This design was run with a modified .lib file in place of the original IHP SG13G2 PDK's. Gate delays, capacitances and power were changed (see the excerpt below), so these are not the results of the original IHP SG13G2. The PDK's .lef, .gds and wire RC files are unchanged.

**config.mk**
```make
export PLATFORM = ihp-sg13g2
export DESIGN_NAME = div_32bit_seq_flat
export DESIGN_NICKNAME = d
export VERILOG_FILES = /design/src/rtl/div_32bit_seq_pkg.sv /design/src/rtl/div_32bit_seq_if.sv /design/src/rtl/div_32bit_seq_step.sv /design/src/rtl/div_32bit_seq.sv /design/src/flat_wrapper.sv
export SDC_FILE = /design/constraint.sdc
export NUM_CORES = 1
export LEC_CHECK = 0
export ABC_AREA = 1
export BUFFER_PORTS_ARGS = -buffer_cell sg13g2_buf_2
export CAP_MARGIN = 30
export CORE_MARGIN = 20
export CORE_UTILIZATION = 45
export DETAILED_ROUTE_END_ITERATION = 16
export LIB_FILES = /design/modified/sg13g2_stdcell_typ_1p20V_25C.lib
export PLACE_DENSITY = 0.72
export SYNTH_ARGS = -nofsm -noshare
export SYNTH_HDL_FRONTEND = slang
export SYNTH_SLANG_ARGS = --single-unit
```
**constraint.sdc**
```tcl
create_clock -name clock -period 7.1 [get_ports clock]
set_input_delay 1.775 -clock clock [delete_from_list [all_inputs] [get_ports clock]]
set_output_delay 1.775 -clock clock [all_outputs]
set_load 0.1 [all_outputs]
```
**src/rtl/div_32bit_seq_pkg.sv**
```systemverilog
// Shared constants, state type and sign helper for the sequential divider.
package div_32bit_seq_pkg;

    localparam int unsigned DIV_WIDTH = 32;
    localparam int unsigned CNT_W     = $clog2(DIV_WIDTH);

    typedef enum logic [1:0] {
        IDLE = 2'd0,
        RUN  = 2'd1,
        DONE = 2'd2
    } state_e;

    // Two's-complement negate when neg is set; used for operand magnitude and result sign fix.
    function automatic logic [DIV_WIDTH-1:0] cond_neg(input logic [DIV_WIDTH-1:0] v, input logic neg);
        return neg ? -v : v;
    endfunction

endpackage

```
**src/rtl/div_32bit_seq_if.sv**
```systemverilog
// Start/ready handshake and operand/result bus between the ALU and the divider.
interface div_32bit_seq_if
    import div_32bit_seq_pkg::*;
#(
    parameter int unsigned WIDTH = DIV_WIDTH
);
    logic             start;
    logic             is_signed;
    logic [WIDTH-1:0] dividend;
    logic [WIDTH-1:0] divisor;
    logic [WIDTH-1:0] quotient;
    logic [WIDTH-1:0] remainder;
    logic             ready;
    logic             busy;
    logic             div_by_zero;

    modport master (
        output start, is_signed, dividend, divisor,
        input  quotient, remainder, ready, busy, div_by_zero
    );

    modport slave (
        input  start, is_signed, dividend, divisor,
        output quotient, remainder, ready, busy, div_by_zero
    );
endinterface

```
**src/rtl/div_32bit_seq_step.sv**
```systemverilog
// One restoring-division step: shift in a dividend bit and trial-subtract the divisor.
module div_32bit_seq_step #(
    parameter int unsigned WIDTH = 32
) (
    input  logic [WIDTH-1:0] rem_i,
    input  logic             dbit_i,
    input  logic [WIDTH-1:0] divisor_i,
    output logic [WIDTH-1:0] rem_o,
    output logic             qbit_o
);
    logic [WIDTH:0] shifted;
    logic [WIDTH:0] sum;

    assign shifted = {rem_i, dbit_i};
    assign sum     = {1'b0, shifted[WIDTH-1:0]} + {1'b0, ~divisor_i} + {{WIDTH{1'b0}}, 1'b1};

    // Trial is non-negative when the shifted-out 33rd bit is set or the low subtract carries out.
    assign qbit_o = shifted[WIDTH] | sum[WIDTH];
    assign rem_o  = qbit_o ? sum[WIDTH-1:0] : shifted[WIDTH-1:0];
endmodule

```
**src/rtl/div_32bit_seq.sv**
```systemverilog
// Iterative signed/unsigned restoring divider, one quotient bit per clock.
module div_32bit_seq
    import div_32bit_seq_pkg::*;
#(
    parameter int unsigned WIDTH = DIV_WIDTH
) (
    input  logic            clock,
    input  logic            reset_n,
    div_32bit_seq_if.slave  bus
);
    state_e           state_q, state_d;
    logic [CNT_W-1:0] cnt_q, cnt_d;
    logic [WIDTH-1:0] rem_q, rem_d;
    logic [WIDTH-1:0] dvd_q, dvd_d;
    logic [WIDTH-1:0] dvs_q, dvs_d;
    logic             q_neg_q, q_neg_d;
    logic             r_neg_q, r_neg_d;
    logic [WIDTH-1:0] quo_q, quo_d;
    logic [WIDTH-1:0] rmd_q, rmd_d;
    logic             ready_q, ready_d;
    logic             busy_q, busy_d;
    logic             dbz_q, dbz_d;

    logic [WIDTH-1:0] step_rem;
    logic             step_qbit;
    logic [WIDTH-1:0] quo_raw;
    logic             a_neg, b_neg;

    div_32bit_seq_step #(.WIDTH(WIDTH)) u_step (
        .rem_i     (rem_q),
        .dbit_i    (dvd_q[WIDTH-1]),
        .divisor_i (dvs_q),
        .rem_o     (step_rem),
        .qbit_o    (step_qbit)
    );

    // dvd_q shifts dividend bits out the top while quotient bits fill in from the bottom.
    assign quo_raw = {dvd_q[WIDTH-2:0], step_qbit};
    assign a_neg   = bus.is_signed & bus.dividend[WIDTH-1];
    assign b_neg   = bus.is_signed & bus.divisor[WIDTH-1];

    always_comb begin
        state_d = state_q;
        cnt_d   = cnt_q;
        rem_d   = rem_q;
        dvd_d   = dvd_q;
        dvs_d   = dvs_q;
        q_neg_d = q_neg_q;
        r_neg_d = r_neg_q;
        quo_d   = quo_q;
        rmd_d   = rmd_q;
        ready_d = 1'b0;
        busy_d  = busy_q;
        dbz_d   = 1'b0;
        unique case (state_q)
            IDLE: begin
                if (bus.start) begin
                    q_neg_d = a_neg ^ b_neg;
                    r_neg_d = a_neg;
                    dvs_d   = cond_neg(bus.divisor, b_neg);
                    rem_d   = '0;
                    cnt_d   = '0;
                    if (bus.divisor == '0) begin
                        dvd_d   = bus.dividend;
                        state_d = DONE;
                    end else begin
                        dvd_d   = cond_neg(bus.dividend, a_neg);
                        busy_d  = 1'b1;
                        state_d = RUN;
                    end
                end
            end
            RUN: begin
                rem_d = step_rem;
                dvd_d = quo_raw;
                cnt_d = cnt_q + CNT_W'(1);
                if (cnt_q == CNT_W'(WIDTH - 1)) begin
                    quo_d   = cond_neg(quo_raw, q_neg_q);
                    rmd_d   = cond_neg(step_rem, r_neg_q);
                    ready_d = 1'b1;
                    busy_d  = 1'b0;
                    state_d = IDLE;
                end
            end
            DONE: begin
                quo_d   = '0;
                rmd_d   = dvd_q;
                ready_d = 1'b1;
                dbz_d   = 1'b1;
                state_d = IDLE;
            end
            default: state_d = IDLE;
        endcase
    end

    always_ff @(posedge clock or negedge reset_n) begin
        if (!reset_n) begin
            state_q <= IDLE;
            cnt_q   <= '0;
            rem_q   <= '0;
            dvd_q   <= '0;
            dvs_q   <= '0;
            q_neg_q <= 1'b0;
            r_neg_q <= 1'b0;
            quo_q   <= '0;
            rmd_q   <= '0;
            ready_q <= 1'b0;
            busy_q  <= 1'b0;
            dbz_q   <= 1'b0;
        end else begin
            state_q <= state_d;
            cnt_q   <= cnt_d;
            rem_q   <= rem_d;
            dvd_q   <= dvd_d;
            dvs_q   <= dvs_d;
            q_neg_q <= q_neg_d;
            r_neg_q <= r_neg_d;
            quo_q   <= quo_d;
            rmd_q   <= rmd_d;
            ready_q <= ready_d;
            busy_q  <= busy_d;
            dbz_q   <= dbz_d;
        end
    end

    assign bus.quotient    = quo_q;
    assign bus.remainder   = rmd_q;
    assign bus.ready       = ready_q;
    assign bus.busy        = busy_q;
    assign bus.div_by_zero = dbz_q;
endmodule
```
**src/flat_wrapper.sv**
```systemverilog
// flat-port wrapper written by rule: the top's interface ports become plain ports
module div_32bit_seq_flat import div_32bit_seq_pkg::*;
#(
    parameter int unsigned WIDTH = DIV_WIDTH
)
  (clock, reset_n, bus_start, bus_is_signed, bus_dividend, bus_divisor, bus_quotient, bus_remainder, bus_ready, bus_busy, bus_div_by_zero);
  div_32bit_seq_if #(.WIDTH(WIDTH)) bus_i ();
  input  logic clock;
  input  logic reset_n;
  input wire logic [$bits(bus_i.start)-1:0] bus_start;
  input wire logic [$bits(bus_i.is_signed)-1:0] bus_is_signed;
  input wire logic [$bits(bus_i.dividend)-1:0] bus_dividend;
  input wire logic [$bits(bus_i.divisor)-1:0] bus_divisor;
  output wire logic [$bits(bus_i.quotient)-1:0] bus_quotient;
  output wire logic [$bits(bus_i.remainder)-1:0] bus_remainder;
  output wire logic [$bits(bus_i.ready)-1:0] bus_ready;
  output wire logic [$bits(bus_i.busy)-1:0] bus_busy;
  output wire logic [$bits(bus_i.div_by_zero)-1:0] bus_div_by_zero;
  assign bus_i.start = bus_start;
  assign bus_i.is_signed = bus_is_signed;
  assign bus_i.dividend = bus_dividend;
  assign bus_i.divisor = bus_divisor;
  assign bus_quotient = bus_i.quotient;
  assign bus_remainder = bus_i.remainder;
  assign bus_ready = bus_i.ready;
  assign bus_busy = bus_i.busy;
  assign bus_div_by_zero = bus_i.div_by_zero;
  div_32bit_seq #(.WIDTH(WIDTH)) u_core (.clock(clock), .reset_n(reset_n), .bus(bus_i));
endmodule
```
**ihp-sg13g2_excerpts/config.mk**
```make
# From ihp-sg13g2/config.mk (excerpt)
# A value set with ?= is a default, which the design's own settings replace.
export DONT_USE_CELLS += \
sg13g2_lgcp_1 \
sg13g2_sighold \
sg13g2_slgcp_1 \
sg13g2_dfrbp_2
export IO_PLACER_V ?= Metal2
export IO_PLACER_H ?= Metal3
export MIN_ROUTING_LAYER    ?= Metal2
export MAX_ROUTING_LAYER    ?= Metal5
```
**ihp-sg13g2_excerpts/tech.lef**
```lef
# From ihp-sg13g2/lef/sg13g2_tech.lef (excerpt)
LAYER Metal2
  TYPE ROUTING ;
  DIRECTION VERTICAL ;
  PITCH 0.48 ;
  WIDTH 0.20 ;
END Metal2
LAYER Metal3
  TYPE ROUTING ;
  DIRECTION HORIZONTAL ;
  PITCH 0.42 ;
  WIDTH 0.20 ;
END Metal3
LAYER Metal4
  TYPE ROUTING ;
  DIRECTION VERTICAL ;
  PITCH 0.48 ;
  WIDTH 0.20 ;
END Metal4
LAYER Metal5
  TYPE ROUTING ;
  DIRECTION HORIZONTAL ;
  PITCH 0.42 ;
  WIDTH 0.20 ;
END Metal5
# From ihp-sg13g2/lef/sg13g2_stdcell.lef (excerpt)
SITE CoreSite
  CLASS CORE ;
  SIZE 0.48 BY 3.78 ;
END CoreSite
```
**ihp-sg13g2_excerpts/setRC.tcl**
```tcl
# From ihp-sg13g2/setRC.tcl (excerpt)
# Resistance in kohm and capacitance in pF, per um of wire. Final timing uses extracted values instead.
set_layer_rc -layer Metal2 -resistance 2.53519E-03 -capacitance 1.69121E-04
set_layer_rc -layer Metal3 -resistance 1.54329E-03 -capacitance 1.82832E-04
set_layer_rc -layer Metal4 -resistance 6.31424E-04 -capacitance 1.66454E-04
set_layer_rc -layer Metal5 -resistance 6.84051E-04 -capacitance 8.57431E-05
set_wire_rc -signal -resistance 2.07259E-03 -capacitance 1.73072E-04
set_wire_rc -clock -resistance 2.48603E-03 -capacitance 1.44812E-04
```
**ihp-sg13g2_excerpts/modified/cells.lib**
```liberty
/* modified .lib: these are not the original PDK's values */
/* An excerpt, not the whole library; the values are the modified ones that the flow read. It holds,
   for a selection of cell families, the type with the most total area after synthesis of run 1.
   Some cells of the worst setup path after synthesis of run 1 are included. Delay tables are given
   for some arcs of that path, cut to the rows and columns near its slews and loads. Of an arc's
   conditions, only those that set its delay on the path are kept. The other tables are samples, cut
   to their first index points. Other cells, attributes and tables are omitted. */
/* /design/modified/sg13g2_stdcell_typ_1p20V_25C.lib (modified) */
library (sg13g2_stdcell_typ_1p20V_25C) {
  delay_model : table_lookup;
  capacitive_load_unit (1,pf);
  leakage_power_unit : "1pW";
  time_unit : "1ns";
  voltage_unit : "1V";
  nom_voltage : 1.2;
  power_lut_template (POWER_7x7ds1) {
    variable_1 : input_transition_time;
    variable_2 : total_output_net_capacitance;
  }
  lu_table_template (TIMING_DELAY_7x7ds1) {
    variable_1 : input_net_transition;
    variable_2 : total_output_net_capacitance;
  }
  power_lut_template (passive_POWER_7x1ds1) {
    variable_1 : input_transition_time;
  }
  cell (sg13g2_a21oi_1) {
    area : 9.072;
    cell_leakage_power : 78.9891;
    pin (Y) {
      direction : "output";
      function : "!((A1*A2)+B1)";
      timing () {
        related_pin : "A1";
        timing_sense : negative_unate;
        timing_type : combinational;
        cell_rise (TIMING_DELAY_7x7ds1) {
          index_1 ("0.0186, 0.0966, 0.174");
          index_2 ("0.001, 0.0234");
          values ( \
            "0.0576995, 0.219805", \
            "0.0893568, 0.259729", \
            "0.106686, 0.293296" \
          );
        }
      }
    }
    pin (A1) {
      direction : "input";
      capacitance : 0.00349615;
    }
    pin (A2) {
      direction : "input";
      capacitance : 0.00353741;
    }
    pin (B1) {
      direction : "input";
      capacitance : 0.00333882;
    }
  }
  cell (sg13g2_and2_1) {
    area : 9.072;
    cell_leakage_power : 118.345;
    pin (X) {
      direction : "output";
      function : "(A*B)";
      timing () {
        related_pin : "A";
        timing_sense : positive_unate;
        timing_type : combinational;
        cell_fall (TIMING_DELAY_7x7ds1) {
          index_1 ("0.0186, 0.0966, 0.174");
          index_2 ("0.001, 0.0234");
          values ( \
            "0.0484872, 0.0965763", \
            "0.0773463, 0.126634", \
            "0.0953336, 0.146" \
          );
        }
      }
    }
    pin (A) {
      direction : "input";
      capacitance : 0.0020849;
    }
    pin (B) {
      direction : "input";
      capacitance : 0.00207962;
    }
  }
  cell (sg13g2_buf_8) {
    area : 23.5872;
    cell_leakage_power : 477.956;
    pin (X) {
      direction : "output";
      function : "A";
      timing () {
        related_pin : "A";
        timing_sense : positive_unate;
        timing_type : combinational;
        cell_fall (TIMING_DELAY_7x7ds1) {
          index_1 ("0.0186, 0.0966");
          index_2 ("0.001, 0.1872");
          values ( \
            "0.0781706, 0.159444", \
            "0.124246, 0.207019" \
          );
        }
      }
    }
    pin (A) {
      direction : "input";
      capacitance : 0.00762354;
    }
  }
  cell (sg13g2_dfrbpq_1) {
    area : 48.9888;
    cell_leakage_power : 290.994;
    pin (Q) {
      direction : "output";
      function : "IQ";
      timing () {
        related_pin : "CLK";
        timing_sense : non_unate;
        timing_type : rising_edge;
        cell_rise (TIMING_DELAY_7x7ds1) {
          index_1 ("0.0186, 0.0966");
          index_2 ("0.001, 0.0234");
          values ( \
            "0.143807, 0.203832", \
            "0.178372, 0.238926" \
          );
        }
      }
    }
    pin (CLK) {
      direction : "input";
      capacitance : 0.00268659;
      internal_power () {
        rise_power (passive_POWER_7x1ds1) {
          index_1 ("0.0186, 0.0966");
          values ( \
            "0.00740136, 0.00714254" \
          );
        }
      }
    }
    pin (D) {
      direction : "input";
      capacitance : 0.00137703;
    }
    pin (RESET_B) {
      direction : "input";
      capacitance : 0.00493406;
    }
    ff (IQ,IQN) {
      clear : "RESET_B'";
      clocked_on : "CLK";
      next_state : "D";
    }
  }
  cell (sg13g2_inv_1) {
    area : 5.4432;
    cell_leakage_power : 72.4537;
    pin (Y) {
      direction : "output";
      function : "!(A)";
      timing () {
        related_pin : "A";
        timing_sense : negative_unate;
        timing_type : combinational;
        cell_rise (TIMING_DELAY_7x7ds1) {
          index_1 ("0.0186, 0.0966, 0.174");
          index_2 ("0.001, 0.0234");
          values ( \
            "0.01748, 0.0721624", \
            "0.0338584, 0.108272", \
            "0.0420404, 0.136876" \
          );
        }
      }
    }
    pin (A) {
      direction : "input";
      capacitance : 0.00223661;
    }
  }
  cell (sg13g2_nand2_1) {
    area : 7.2576;
    cell_leakage_power : 91.8075;
    pin (Y) {
      direction : "output";
      function : "!(A*B)";
      internal_power () {
        related_pin : "B";
        rise_power (POWER_7x7ds1) {
          index_1 ("0.0186, 0.0966, 0.174");
          index_2 ("0.001, 0.0234");
          values ( \
            "0.00186061, 0.00200133", \
            "0.0017151, 0.00187149", \
            "0.00182606, 0.00181267" \
          );
        }
      }
    }
    pin (A) {
      direction : "input";
      capacitance : 0.00245304;
    }
    pin (B) {
      direction : "input";
      capacitance : 0.0025314;
    }
  }
  cell (sg13g2_nand2b_2) {
    area : 14.5152;
    pin (Y) {
      direction : "output";
      function : "!(!A_N*B)";
      timing () {
        related_pin : "B";
        timing_sense : negative_unate;
        timing_type : combinational;
        cell_fall (TIMING_DELAY_7x7ds1) {
          index_1 ("0.0186, 0.0966, 0.174");
          index_2 ("0.001, 0.0468, 0.078");
          values ( \
            "0.0384951, 0.180734, 0.274145", \
            "0.0679678, 0.238526, 0.332991", \
            "0.0843408, 0.288757, 0.388975" \
          );
        }
      }
    }
    pin (A_N) {
      direction : "input";
      capacitance : 0.00186973;
    }
    pin (B) {
      direction : "input";
      capacitance : 0.00477331;
    }
  }
  cell (sg13g2_nor2_1) {
    area : 7.2576;
    cell_leakage_power : 73.8019;
    pin (Y) {
      direction : "output";
      function : "!(A+B)";
    }
    pin (A) {
      direction : "input";
      capacitance : 0.00237173;
    }
    pin (B) {
      direction : "input";
      capacitance : 0.00227687;
    }
  }
  cell (sg13g2_nor2_2) {
    area : 10.8864;
    pin (Y) {
      direction : "output";
      function : "!(A+B)";
      timing () {
        related_pin : "B";
        timing_sense : negative_unate;
        timing_type : combinational;
        cell_rise (TIMING_DELAY_7x7ds1) {
          index_1 ("0.0186, 0.0966, 0.174");
          index_2 ("0.001, 0.0234");
          values ( \
            "0.0441065, 0.14103", \
            "0.0732506, 0.189204", \
            "0.0882473, 0.22949" \
          );
        }
      }
    }
    pin (A) {
      direction : "input";
      capacitance : 0.00452659;
    }
    pin (B) {
      direction : "input";
      capacitance : 0.00437137;
    }
  }
  cell (sg13g2_o21ai_1) {
    area : 9.072;
    cell_leakage_power : 88.648;
    pin (Y) {
      direction : "output";
      function : "!((A1+A2)*B1)";
      timing () {
        related_pin : "A2";
        timing_sense : negative_unate;
        timing_type : combinational;
        cell_fall (TIMING_DELAY_7x7ds1) {
          index_1 ("0.0966, 0.174, 0.3294");
          index_2 ("0.001, 0.0234");
          values ( \
            "0.0819609, 0.221051", \
            "0.0986054, 0.258924", \
            "0.118295, 0.319914" \
          );
        }
      }
      internal_power () {
        related_pin : "B1";
        rise_power (POWER_7x7ds1) {
          index_1 ("0.0186, 0.0966, 0.174");
          index_2 ("0.001, 0.0234");
          values ( \
            "0.00150174, 0.00195714", \
            "0.00136574, 0.00174785", \
            "0.00149723, 0.00161957" \
          );
        }
      }
    }
    pin (A1) {
      direction : "input";
      capacitance : 0.00310183;
    }
    pin (A2) {
      direction : "input";
      capacitance : 0.00307335;
    }
    pin (B1) {
      direction : "input";
      capacitance : 0.00295286;
    }
  }
  cell (sg13g2_or3_1) {
    area : 12.7008;
    cell_leakage_power : 134.115;
    pin (X) {
      direction : "output";
      function : "(A+B+C)";
      timing () {
        related_pin : "A";
        timing_sense : positive_unate;
        timing_type : combinational;
        cell_rise (TIMING_DELAY_7x7ds1) {
          index_1 ("0.0186, 0.0966");
          index_2 ("0.001, 0.0234");
          values ( \
            "0.08586, 0.175822", \
            "0.140238, 0.230724" \
          );
        }
      }
    }
    pin (A) {
      direction : "input";
      capacitance : 0.00212727;
    }
    pin (B) {
      direction : "input";
      capacitance : 0.00207266;
    }
    pin (C) {
      direction : "input";
      capacitance : 0.00197053;
    }
  }
  cell (sg13g2_xnor2_1) {
    area : 14.5152;
    cell_leakage_power : 183.081;
    pin (Y) {
      direction : "output";
      function : "!(A^B)";
      timing () {
        related_pin : "B";
        timing_sense : positive_unate;
        timing_type : combinational;
        when : "A";
        cell_rise (TIMING_DELAY_7x7ds1) {
          index_1 ("0.0186, 0.0966, 0.174");
          index_2 ("0.001, 0.0234");
          values ( \
            "0.0898549, 0.178063", \
            "0.132437, 0.222634", \
            "0.160616, 0.251993" \
          );
        }
      }
    }
    pin (A) {
      direction : "input";
      capacitance : 0.0062964;
    }
    pin (B) {
      direction : "input";
      capacitance : 0.00569891;
    }
  }
}
```
(results with the modified .lib)
; The excerpt's cells in the synthesized netlist of run 1
[synth_cells_by_type]
columns = lib_cell, count, total_area_um2
row1 = dfrbpq_1, 172, 8426.1
row2 = nand2_1, 254, 1843.4
row3 = o21ai_1, 194, 1760.0
row4 = nor2_1, 162, 1175.7
row5 = a21oi_1, 130, 1179.4
row6 = xnor2_1, 73, 1059.6
row7 = buf_8, 42, 990.7
row8 = inv_1, 162, 881.8
row9 = and2_1, 30, 272.2
row10 = nor2_2, 19, 206.8
row11 = nand2b_2, 2, 29.0
row12 = or3_1, 1, 12.7
row13 = types not in the excerpt (28), 372, 3827.8
row14 = total, 1613, 21665.2

; Worst setup path after synthesis of run 1, arc by arc
; OpenSTA, ideal clock, no wires.
[synth_path_start]
path_kind = input -> register
port_arrival_ns = 1.7750
[synth_path_arcs]
columns = lib_cell, pins, edge_in_out, in_slew_ns, fanout, load_cap_pF, cell_delay_ns
row1 = inv_1, A->Y, fall->rise, 0.0000, 1, 0.0026, 0.0172
row2 = nand3b_1, C->Y, rise->fall, 0.0130, 2, 0.0067, 0.1299
row3 = nor2_2, B->Y, fall->rise, 0.1144, 2, 0.0046, 0.0963
row4 = inv_1, A->Y, rise->fall, 0.0772, 1, 0.0043, 0.0384
row5 = nor2_2, B->Y, fall->rise, 0.0261, 2, 0.0046, 0.0628
row6 = inv_1, A->Y, rise->fall, 0.0546, 1, 0.0043, 0.0326
row7 = nor2_2, B->Y, fall->rise, 0.0225, 2, 0.0046, 0.0614
row8 = inv_1, A->Y, rise->fall, 0.0536, 1, 0.0022, 0.0274
row9 = nor2_1, B->Y, fall->rise, 0.0174, 2, 0.0046, 0.0801
row10 = inv_1, A->Y, rise->fall, 0.0797, 1, 0.0043, 0.0390
row11 = nor2_2, B->Y, fall->rise, 0.0265, 2, 0.0046, 0.0630
row12 = inv_1, A->Y, rise->fall, 0.0547, 1, 0.0043, 0.0326
row13 = [31 not listed], --, --, --, --, --, --
row14 = nand3_1, A->Y, rise->fall, 0.0830, 2, 0.0067, 0.1426
row15 = nor2_2, B->Y, fall->rise, 0.1235, 2, 0.0072, 0.1129
row16 = nand2b_2, B->Y, rise->fall, 0.0929, 3, 0.0075, 0.0907
row17 = nor2_1, B->Y, fall->rise, 0.0676, 1, 0.0048, 0.1048
row18 = nand2_2, A->Y, rise->fall, 0.0952, 3, 0.0066, 0.0884
row19 = and2_1, A->X, fall->fall, 0.0643, 1, 0.0075, 0.0795
row20 = buf_8, A->X, fall->fall, 0.0300, 3, 0.0182, 0.0924
row21 = buf_8, A->X, fall->fall, 0.0283, 10, 0.0246, 0.0942
row22 = o21ai_1, B1->Y, fall->rise, 0.0311, 1, 0.0057, 0.0617
row23 = xnor2_1, B->Y, rise->rise, 0.1198, 1, 0.0032, 0.1499
row24 = o21ai_1, A2->Y, rise->fall, 0.0971, 1, 0.0029, 0.0937
row25 = o21ai_1, B1->Y, fall->rise, 0.0521, 1, 0.0014, 0.0496
[synth_capture]
arrival_time_ns = 5.3117
t_required_ns = 6.9730
path_slack_ns = 1.6614

(results with the modified .lib)
==> impl_results.md, run 1 <==
* Final setup viols at 0
* XOR/XNOR Fraction of Synth Area at ~5.6%
* DRT antenna net count at 0
* Max-fanout violation count at 1
* Post-synthesis mux area share at 0%
* Post-synthesis compound-gate area fraction at 15.5%
* Failing checks: max-fanout violations
* DRC viols at 0
* Number of top-level pins at 135
* CP Capture Type: flip-flop
* CTS buffer count at 49
* # fillers at 2818
* Most frequent cells in the layout: 254 x nand2_1, 194 x o21ai_1, 172 x dfrbpq_1
* Chip width at 259 microns
* Average size of a mapped cell at 13.4 sq um
* Area growth, synth to finish at 10.4%
* Syn nets at between 1500 and 2000
* Synth Cell Area at 21700 sq um
* Final Critical Period at 5.86 ns
* Vias in the first global route at 10800
* I/O Buffers at 134
* RSZ-0062 raised after global routing: no
* Grt total ovfl at 0
* Die height at 259 microns
* CTS tree: built
* Post-synthesis simple-gate area fraction at 28.6%
* Pre-antenna DRT Iters at 4
* Register area share after synthesis at 38.9%
* Crit Path Category: primary input to flip-flop
* Share of the synthesized area in the top cell type at 38.9%
* Outcome: finished, violations left
* Peak VDD IR at 15400 uV
* Commonest non-fill, non-tap cell in the layout: nand2_1
* LEAKAGE at 1380 nW
* Core ar. at 47200 sq um
* Total power at 5.11 mW
* Total Routing Usage GR at a little under 9%
* Row Count at 57
* CP startpoint kind: primary input
* Wire per inst at 24.8 microns
* Setup TNS at 0 ns
* Htree depth at 5
* WL final at 45.4 mm
* Initial Util at between 40 and 50%
* Tapcells at 0
* Slew @ Worst Pin at 0.638 ns
* Final count of pins violating max slew at 0
* Vias after detailed routing at roughly 11000
* Post-CTS Setup Bufs at 0
* Max Fanout on Critical Path at 8
* Diodes inserted at 0
* Tcrit/Tclk final at 82.5%
* Initial drt markers at 508
* Skew-Pair Late Insertion Delay at 0.47 ns
* Fraction of layout cells with a size suffix above 1 at ~18%
* Global placer's final weighted congestion at 0.524
* Max-cap violation count at 0
* Final HPWL DP at 36.7 mm
* CP required at 7.42 ns
* CP Data Arrival Time at 6.18 ns
* Hold buffers post-CTS at 0
* Largest net degree at the start of global routing at 17
* Slowest-stage cell, CP: buf_1
* Clk buf depth at 3
* Initial antenna violation count at 0
* Largest family of logic cells by synthesized area: simple AND/OR/NAND/NOR gates
* CP most frequent cell: inv_1
* Rel. slew slack at 74.5%
* Clk_skew at 0.0225 ns
* Gate Count Post-Synth at roughly 1600
* First-pass GRT wire length at between 70 and 80 mm
* Die area at 67300 sq um
* Hold WC Path Type: flip-flop to flip-flop
* Post-CTS Resized at 0
* Root Driver: buf_8
* PwrDens at 214 nW/um^2
* Top cells by area, synth: dfrbpq_1 39%, nand2_1 8.5%, o21ai_1 8.1%
* Seq cells post-synth at 172
* Max Clock Freq at approximately 170 MHz
* Vias per cell at 5.90
* Clock Sinks at 172
* Crit path largest cell delay at 0.20 ns
* Area leader, netlist: dfrbpq_1
* Synth unique cells at 40
* Final Hold Vio Count at 0
* Yosys warns at 1
* Worst-path clk slew at 0.03 ns
* Final nets at 1890
-- final cells by class --
| class | count | area, sq um | share of cell area [%] |
|---|---|---|---|
| clock buffer | 61 | 1610 | 6.75 |
| inverter | 184 | 1050 | 4.40 |
| multi-input combinational | 1166 | 10800 | 45.0 |
| sequential | 172 | 8430 | 35.2 |
| timing repair buffer | 249 | 2050 | 8.57 |
-- routing by layer --
layer	GRT usage [%]	wire length, microns
Metal2	22.3	24600
Metal3	13.9	19500
Metal4	0	1220
Metal5	0	7
-- where the power goes --
| group | switching (mW) | internal (mW) |
|---|---|---|
| logic | 1.85 | 0.816 |
| registers | 0.237 | 1.31 |
| clock network | 0.312 | 0.575 |
-- synth_stat cells (all sizes together) --
cell type,n
nand2,316
o21ai,194
inv,184
nor2,181
dfrbpq,172
a21oi,133
buf,90
xnor2,73
nand3,63
nand2b,49
and2,31
nand3b,20
and3,19
nor2b,18
a21o,15
a22oi,15
nor3,15
xor2,11
nor4,5
nand4,4
and4,2
a221oi,1
dlygate4sd2,1
or3,1
-- kinds of logic (layout without fill, tap and decap cells) --
family,Yosys count,in the layout
DFF,172,172
and+or+nand+nor,724,724
AOI/OAI and AO/OA,358,358
buffers and inverters,275,494
xor gates and xnor gates,84,84
-- worst paths after layout --
check                           cells after the start  slack [ns]                        to               startpoint
worst min register to register                      2        0.29   u_core.bus.quotient[20]  u_core.bus.quotient[20]
min in group asynchronous                           1        1.60          u_core.dvd_q[28]                  reset_n
max in group asynchronous                           6        4.05    u_core.bus.div_by_zero                  reset_n
worst min-delay path                                2        0.29   u_core.bus.quotient[20]  u_core.bus.quotient[20]
worst max-delay path                               56        1.24          u_core.dvd_q[19]           bus_divisor[1]
worst max register to register                     43        1.67  u_core.bus.remainder[17]         u_core.dvd_q[31]
-- sequential cells by signal, indices dropped and copies added (netlist names) --
name,count
u_core.dvs_q,32
u_core.bus.ready,1
u_core.r_neg_q,1
u_core.cnt_q,5
u_core.q_neg_q,1
u_core.bus.quotient,32
u_core.bus.busy,1
u_core.state_q,2
u_core.bus.remainder,32
u_core.bus.div_by_zero,1
u_core.dvd_q,32
u_core.rem_q,32
-- critical path, delay by kind of cell --
family,cells,cell delay (ns)
xor gates and xnor gates,1,0.15
and+or+nand+nor,30,2.87
AOI/OAI and AO/OA,2,0.18
buffers and inverters,23,1.21
-- per-stage QoR --
step	setup slack, ns	std cells	util (%)	cell area, sq um	hold slack [ns]
floorplan	1.66	1613	-	21700	0.262
global placement	0.894	1771	47.3	22300	0.277
detailed placement	0.831	1771	47.3	22300	0.282
CTS	1.30	1832	50.7	23900	0.294
global route	0.587	1832	50.7	23900	0.307
finish	1.24	1832	50.7	23900	0.292
(Power assumes the default switching activity.)
==> inputs of run 2 (changes only) <==
Settings changed: ABC_AREA 1 to 0.
Clock period 7.1 ns to 5.5 ns, I/O delays scaled along.
(results with the modified .lib)
==> run 2 against run 1 <==
Effect of this change:
- the run still ends with max-fanout violations unresolved
- cell count rose by 0.16%
- flip-flop and latch count did not move
- worst hold slack improved by 0.0025 ns
- sequential power rose by 37%
- critical path type unchanged
- first-iteration DRC count rose by 67%
- combinational power rose by 61%
- sequential share of layout area fell by 2.2 points
- clock skew rose by 0.0018 ns
- routed wire length rose by 23%
- synthesized area rose by 9.1%
- cell area rose by 6.5%
==> impl_results.md, run 2 <==
* Hold WC Path Type: flip-flop to flip-flop
* Comb pwr share at 56.8%
* Crit path largest cell delay at 0.41 ns
* R2R Setup Slk at 0.92 ns
* Clock Sinks at 172
* Reg power frac at roughly 28%
* Initial Util at 46.3%
* Setup TNS at 0 ns
* Clock share of power at between 10% and 20%
* Number of top-level pins at 135
* Max Fanout on Critical Path at 6
* Psw at roughly 3.7 mW
* Global placer's final weighted congestion at 0.515
* Die height at 269 microns
* WL final at 56.0 mm
* Hold buffers post-CTS at 0
* Place WS at slightly above 0.06 ns
* Syn nets at 1802
* Tapcells at 0
* Rel. slew slack at 51.0%
* Htree depth at 5
* Share of the synthesized area in the top cell type at 35.7%
* Largest net degree at the start of global routing at 17
* DRC viols at 0
* CP startpoint kind: primary input
* Row Count at 59
* CP endpoint: u_core.dvd_q[3]
* Final HPWL DP at 45.0 mm
* Final nets at 1893
* Placed cell count at between 1500 and 2000
* Gate Count Post-Synth at 1734
* Pre-antenna DRT Iters at 5
* Root Driver: buf_8
* Top cells by area, synth: dfrbpq_1 36%, o21ai_1 8.6%, xnor2_1 5.8%
* Grt total ovfl at 0
* Final count of pins violating max slew at 0
* Area growth, synth to finish at 7.79%
* CP Capture Type: flip-flop
* I/O Buffers at about 130
* Skew-Pair Late Insertion Delay at 0.47 ns
* Int Pwr at 3.83 mW
* Clk_skew at roughly 0.024 ns
* Vias after detailed routing at 12400
* Total Routing Usage GR at just under 10%
* CP Cell Sequence: buf_2 > nor3_2 > nand4_1 > nor4_1 > nand2b_1 > or3_1 > nor4_1 > nand2b_1 > nor4_2 > nand3_1 > nand3_1 > buf_1 > nor2_1 > xnor2_1 > o21ai_1
* Max-fanout violation count at 1
* Outcome: finished, violations left
* PwrDens at 297 nW/um^2
* Initial drt markers at between 800 and 900
* CP required at ~5.8 ns
* # fillers at 3019
* Area leader, netlist: dfrbpq_1
* Average size of a mapped cell at 13.6 sq um
* CTS buffer count at 49
* Sw Share at about half
* R2R depth at 20
* Layout Cells excl Fill at 1835
* Tcrit/Tclk final at 89.0%
* Post-CTS Setup Bufs at 0
* CTS tree: built
* Wire per inst at approximately 31 microns
* Failing checks: max-fanout violations
* Synth Cell Area at approximately 24000 sq um
* Final Critical Period at 4.90 ns
* Count leader, synth: o21ai_1
* First-pass GRT wire length at 84.9 mm
* DRT antenna net count at 0
* RSZ-0062 raised after global routing: no
* Hold slack at ~0.29 ns
* RR Endpoint: u_core.bus.remainder[28]
* Worst-path clk slew at ~0.030 ns
* Core ar. at roughly 51000 sq um
* Chip width at 269 microns
* Clk buf depth at 3
* Post-CTS Resized at 0
* Seq cells post-synth at 172
* Synth unique cells at 35
* Final Hold Vio Count at 0
* Crit path from: bus_divisor[2]
* Reg-to-reg startpoint: u_core.dvs_q[0]
* Diodes inserted at 0
* Final setup viols at 0
* Yosys warns at 1
* Slowest-stage cell, CP: nand3_1
* Most frequent cells after synthesis: 225 x o21ai_1, 187 x buf_1, 180 x nand2_1, 172 x dfrbpq_1, 94 x xnor2_1
* CP Data Arrival Time at 5.24 ns
* Slew @ Worst Pin at 1.23 ns
* Fraction of layout cells with a size suffix above 1 at 11.4%
* Max Clock Freq at 204 MHz
* Vias in the first global route at 12200
* Crit Path Category: primary input to flip-flop
* Peak VDD IR at 5740 uV
* Worst Setup Slack, final at ~0.60 ns
* Vias per cell at 6.78
* Top cell family by delay on the critical path: simple AND/OR/NAND/NOR gates
* Commonest non-fill, non-tap cell in the layout: o21ai_1
* Max-cap violation count at 0
* Die area at ~72000 sq um
* Most frequent cells in the layout: 225 x o21ai_1, 180 x nand2_1, 172 x dfrbpq_1
* LEAKAGE at 1510 nW
* Register area share after synthesis at 35.7%
* Total power at 7.58 mW
* Primary FF master, synth: dfrbpq_1
* Worst path depth at 15
* Initial antenna violation count at 0
* WP buf/inv at 2
run 2: changes by cell type after synthesis, sizes merged, moves of 21 or more:
cell,previous run,this run
a221oi,1,46
or4,0,23
a21oi,133,62
nand4,4,36
nand2,316,180
xor2,11,79
nor2,181,93
o21ai,194,225
buf,90,249
inv,184,84
or2,0,23
nor3,15,37
xnor2,73,94
a22oi,15,68
run 2: cell families (layout without fill, tap and decap cells):
group	Yosys count	after routing	synth area share, %
DFF	172	172	35.7
and+or+nand+nor	623	623	23.8
buffers and inverters	333	434	11.0
AOI/OAI and AO/OA	424	424	18.2
muxes	9	9	0.691
xor gates and xnor gates	173	173	10.6
run 2: power groups by stage:
stage                     registers, mW  clock network, mW  logic, mW
after CTS                          2.11               1.16       4.24
after detailed placement           2.12                  0       4.22
after global placement             2.10                  0       4.13
final                              2.12               1.16       4.30
after floorplan                    2.28                  0       3.08
after global routing               2.17               1.22       4.69
run 2: area by class of cell:
type	instances	area [sq um]	area share, %
Multi-Input combinational cell	1229	12600	49.5
Timing Repair Buffer	289	2360	9.28
Clock buffer	61	1610	6.33
Sequential cell	172	8430	33.1
Inverter	84	457	1.80
run 2: through the flow:
step                      instance area (sq um)  util [%]
after floorplan                           23600         -
after global placement                    23900      46.7
after detailed placement                  23900      46.7
after CTS                                 25500      49.9
after global routing                      25500      49.9
final                                     25500      49.9
run 2: worst register-to-register path, stage by stage (launching register included):
cell and delay, ns:
dfrbpq_1 0.21, nor2b_2 0.17, a221oi_1 0.20, a221oi_1 0.15
buf_1 0.20, or4_1 0.40, nand3_1 0.12, buf_1 0.19
buf_1 0.21, a21oi_1 0.25, a221oi_1 0.39, xor2_1 0.31
a221oi_1 0.22, nand4_1 0.23, buf_1 0.19, nor4_2 0.24
buf_2 0.21, and4_1 0.20, buf_8 0.12, nand4_1 0.15
nand4_1 0.10
run 2: worst min path at each step:
stage,from,to,slack [ns],cells after the start
2_1_floorplan,u_core.cnt_q[3],u_core.cnt_q[3],0.27,1
3_3_place_gp,u_core.cnt_q[3],u_core.cnt_q[3],0.28,1
3_5_place_dp,u_core.cnt_q[3],u_core.cnt_q[3],0.29,1
4_1_cts,u_core.cnt_q[3],u_core.cnt_q[3],0.30,1
5_1_grt,u_core.cnt_q[3],u_core.cnt_q[3],0.31,1
6_report,u_core.cnt_q[3],u_core.cnt_q[3],0.29,1
run 2: per-layer routing:
layer | GRT usage, % | vias up | routed length [microns]
Metal5 | 0 | - | 93
Metal4 | 0.184 | 14 | 2450
Metal3 | 16.4 | 418 | 25700
Metal2 | 23.9 | 5825 | 27800
Metal1 | - | 6190 | -
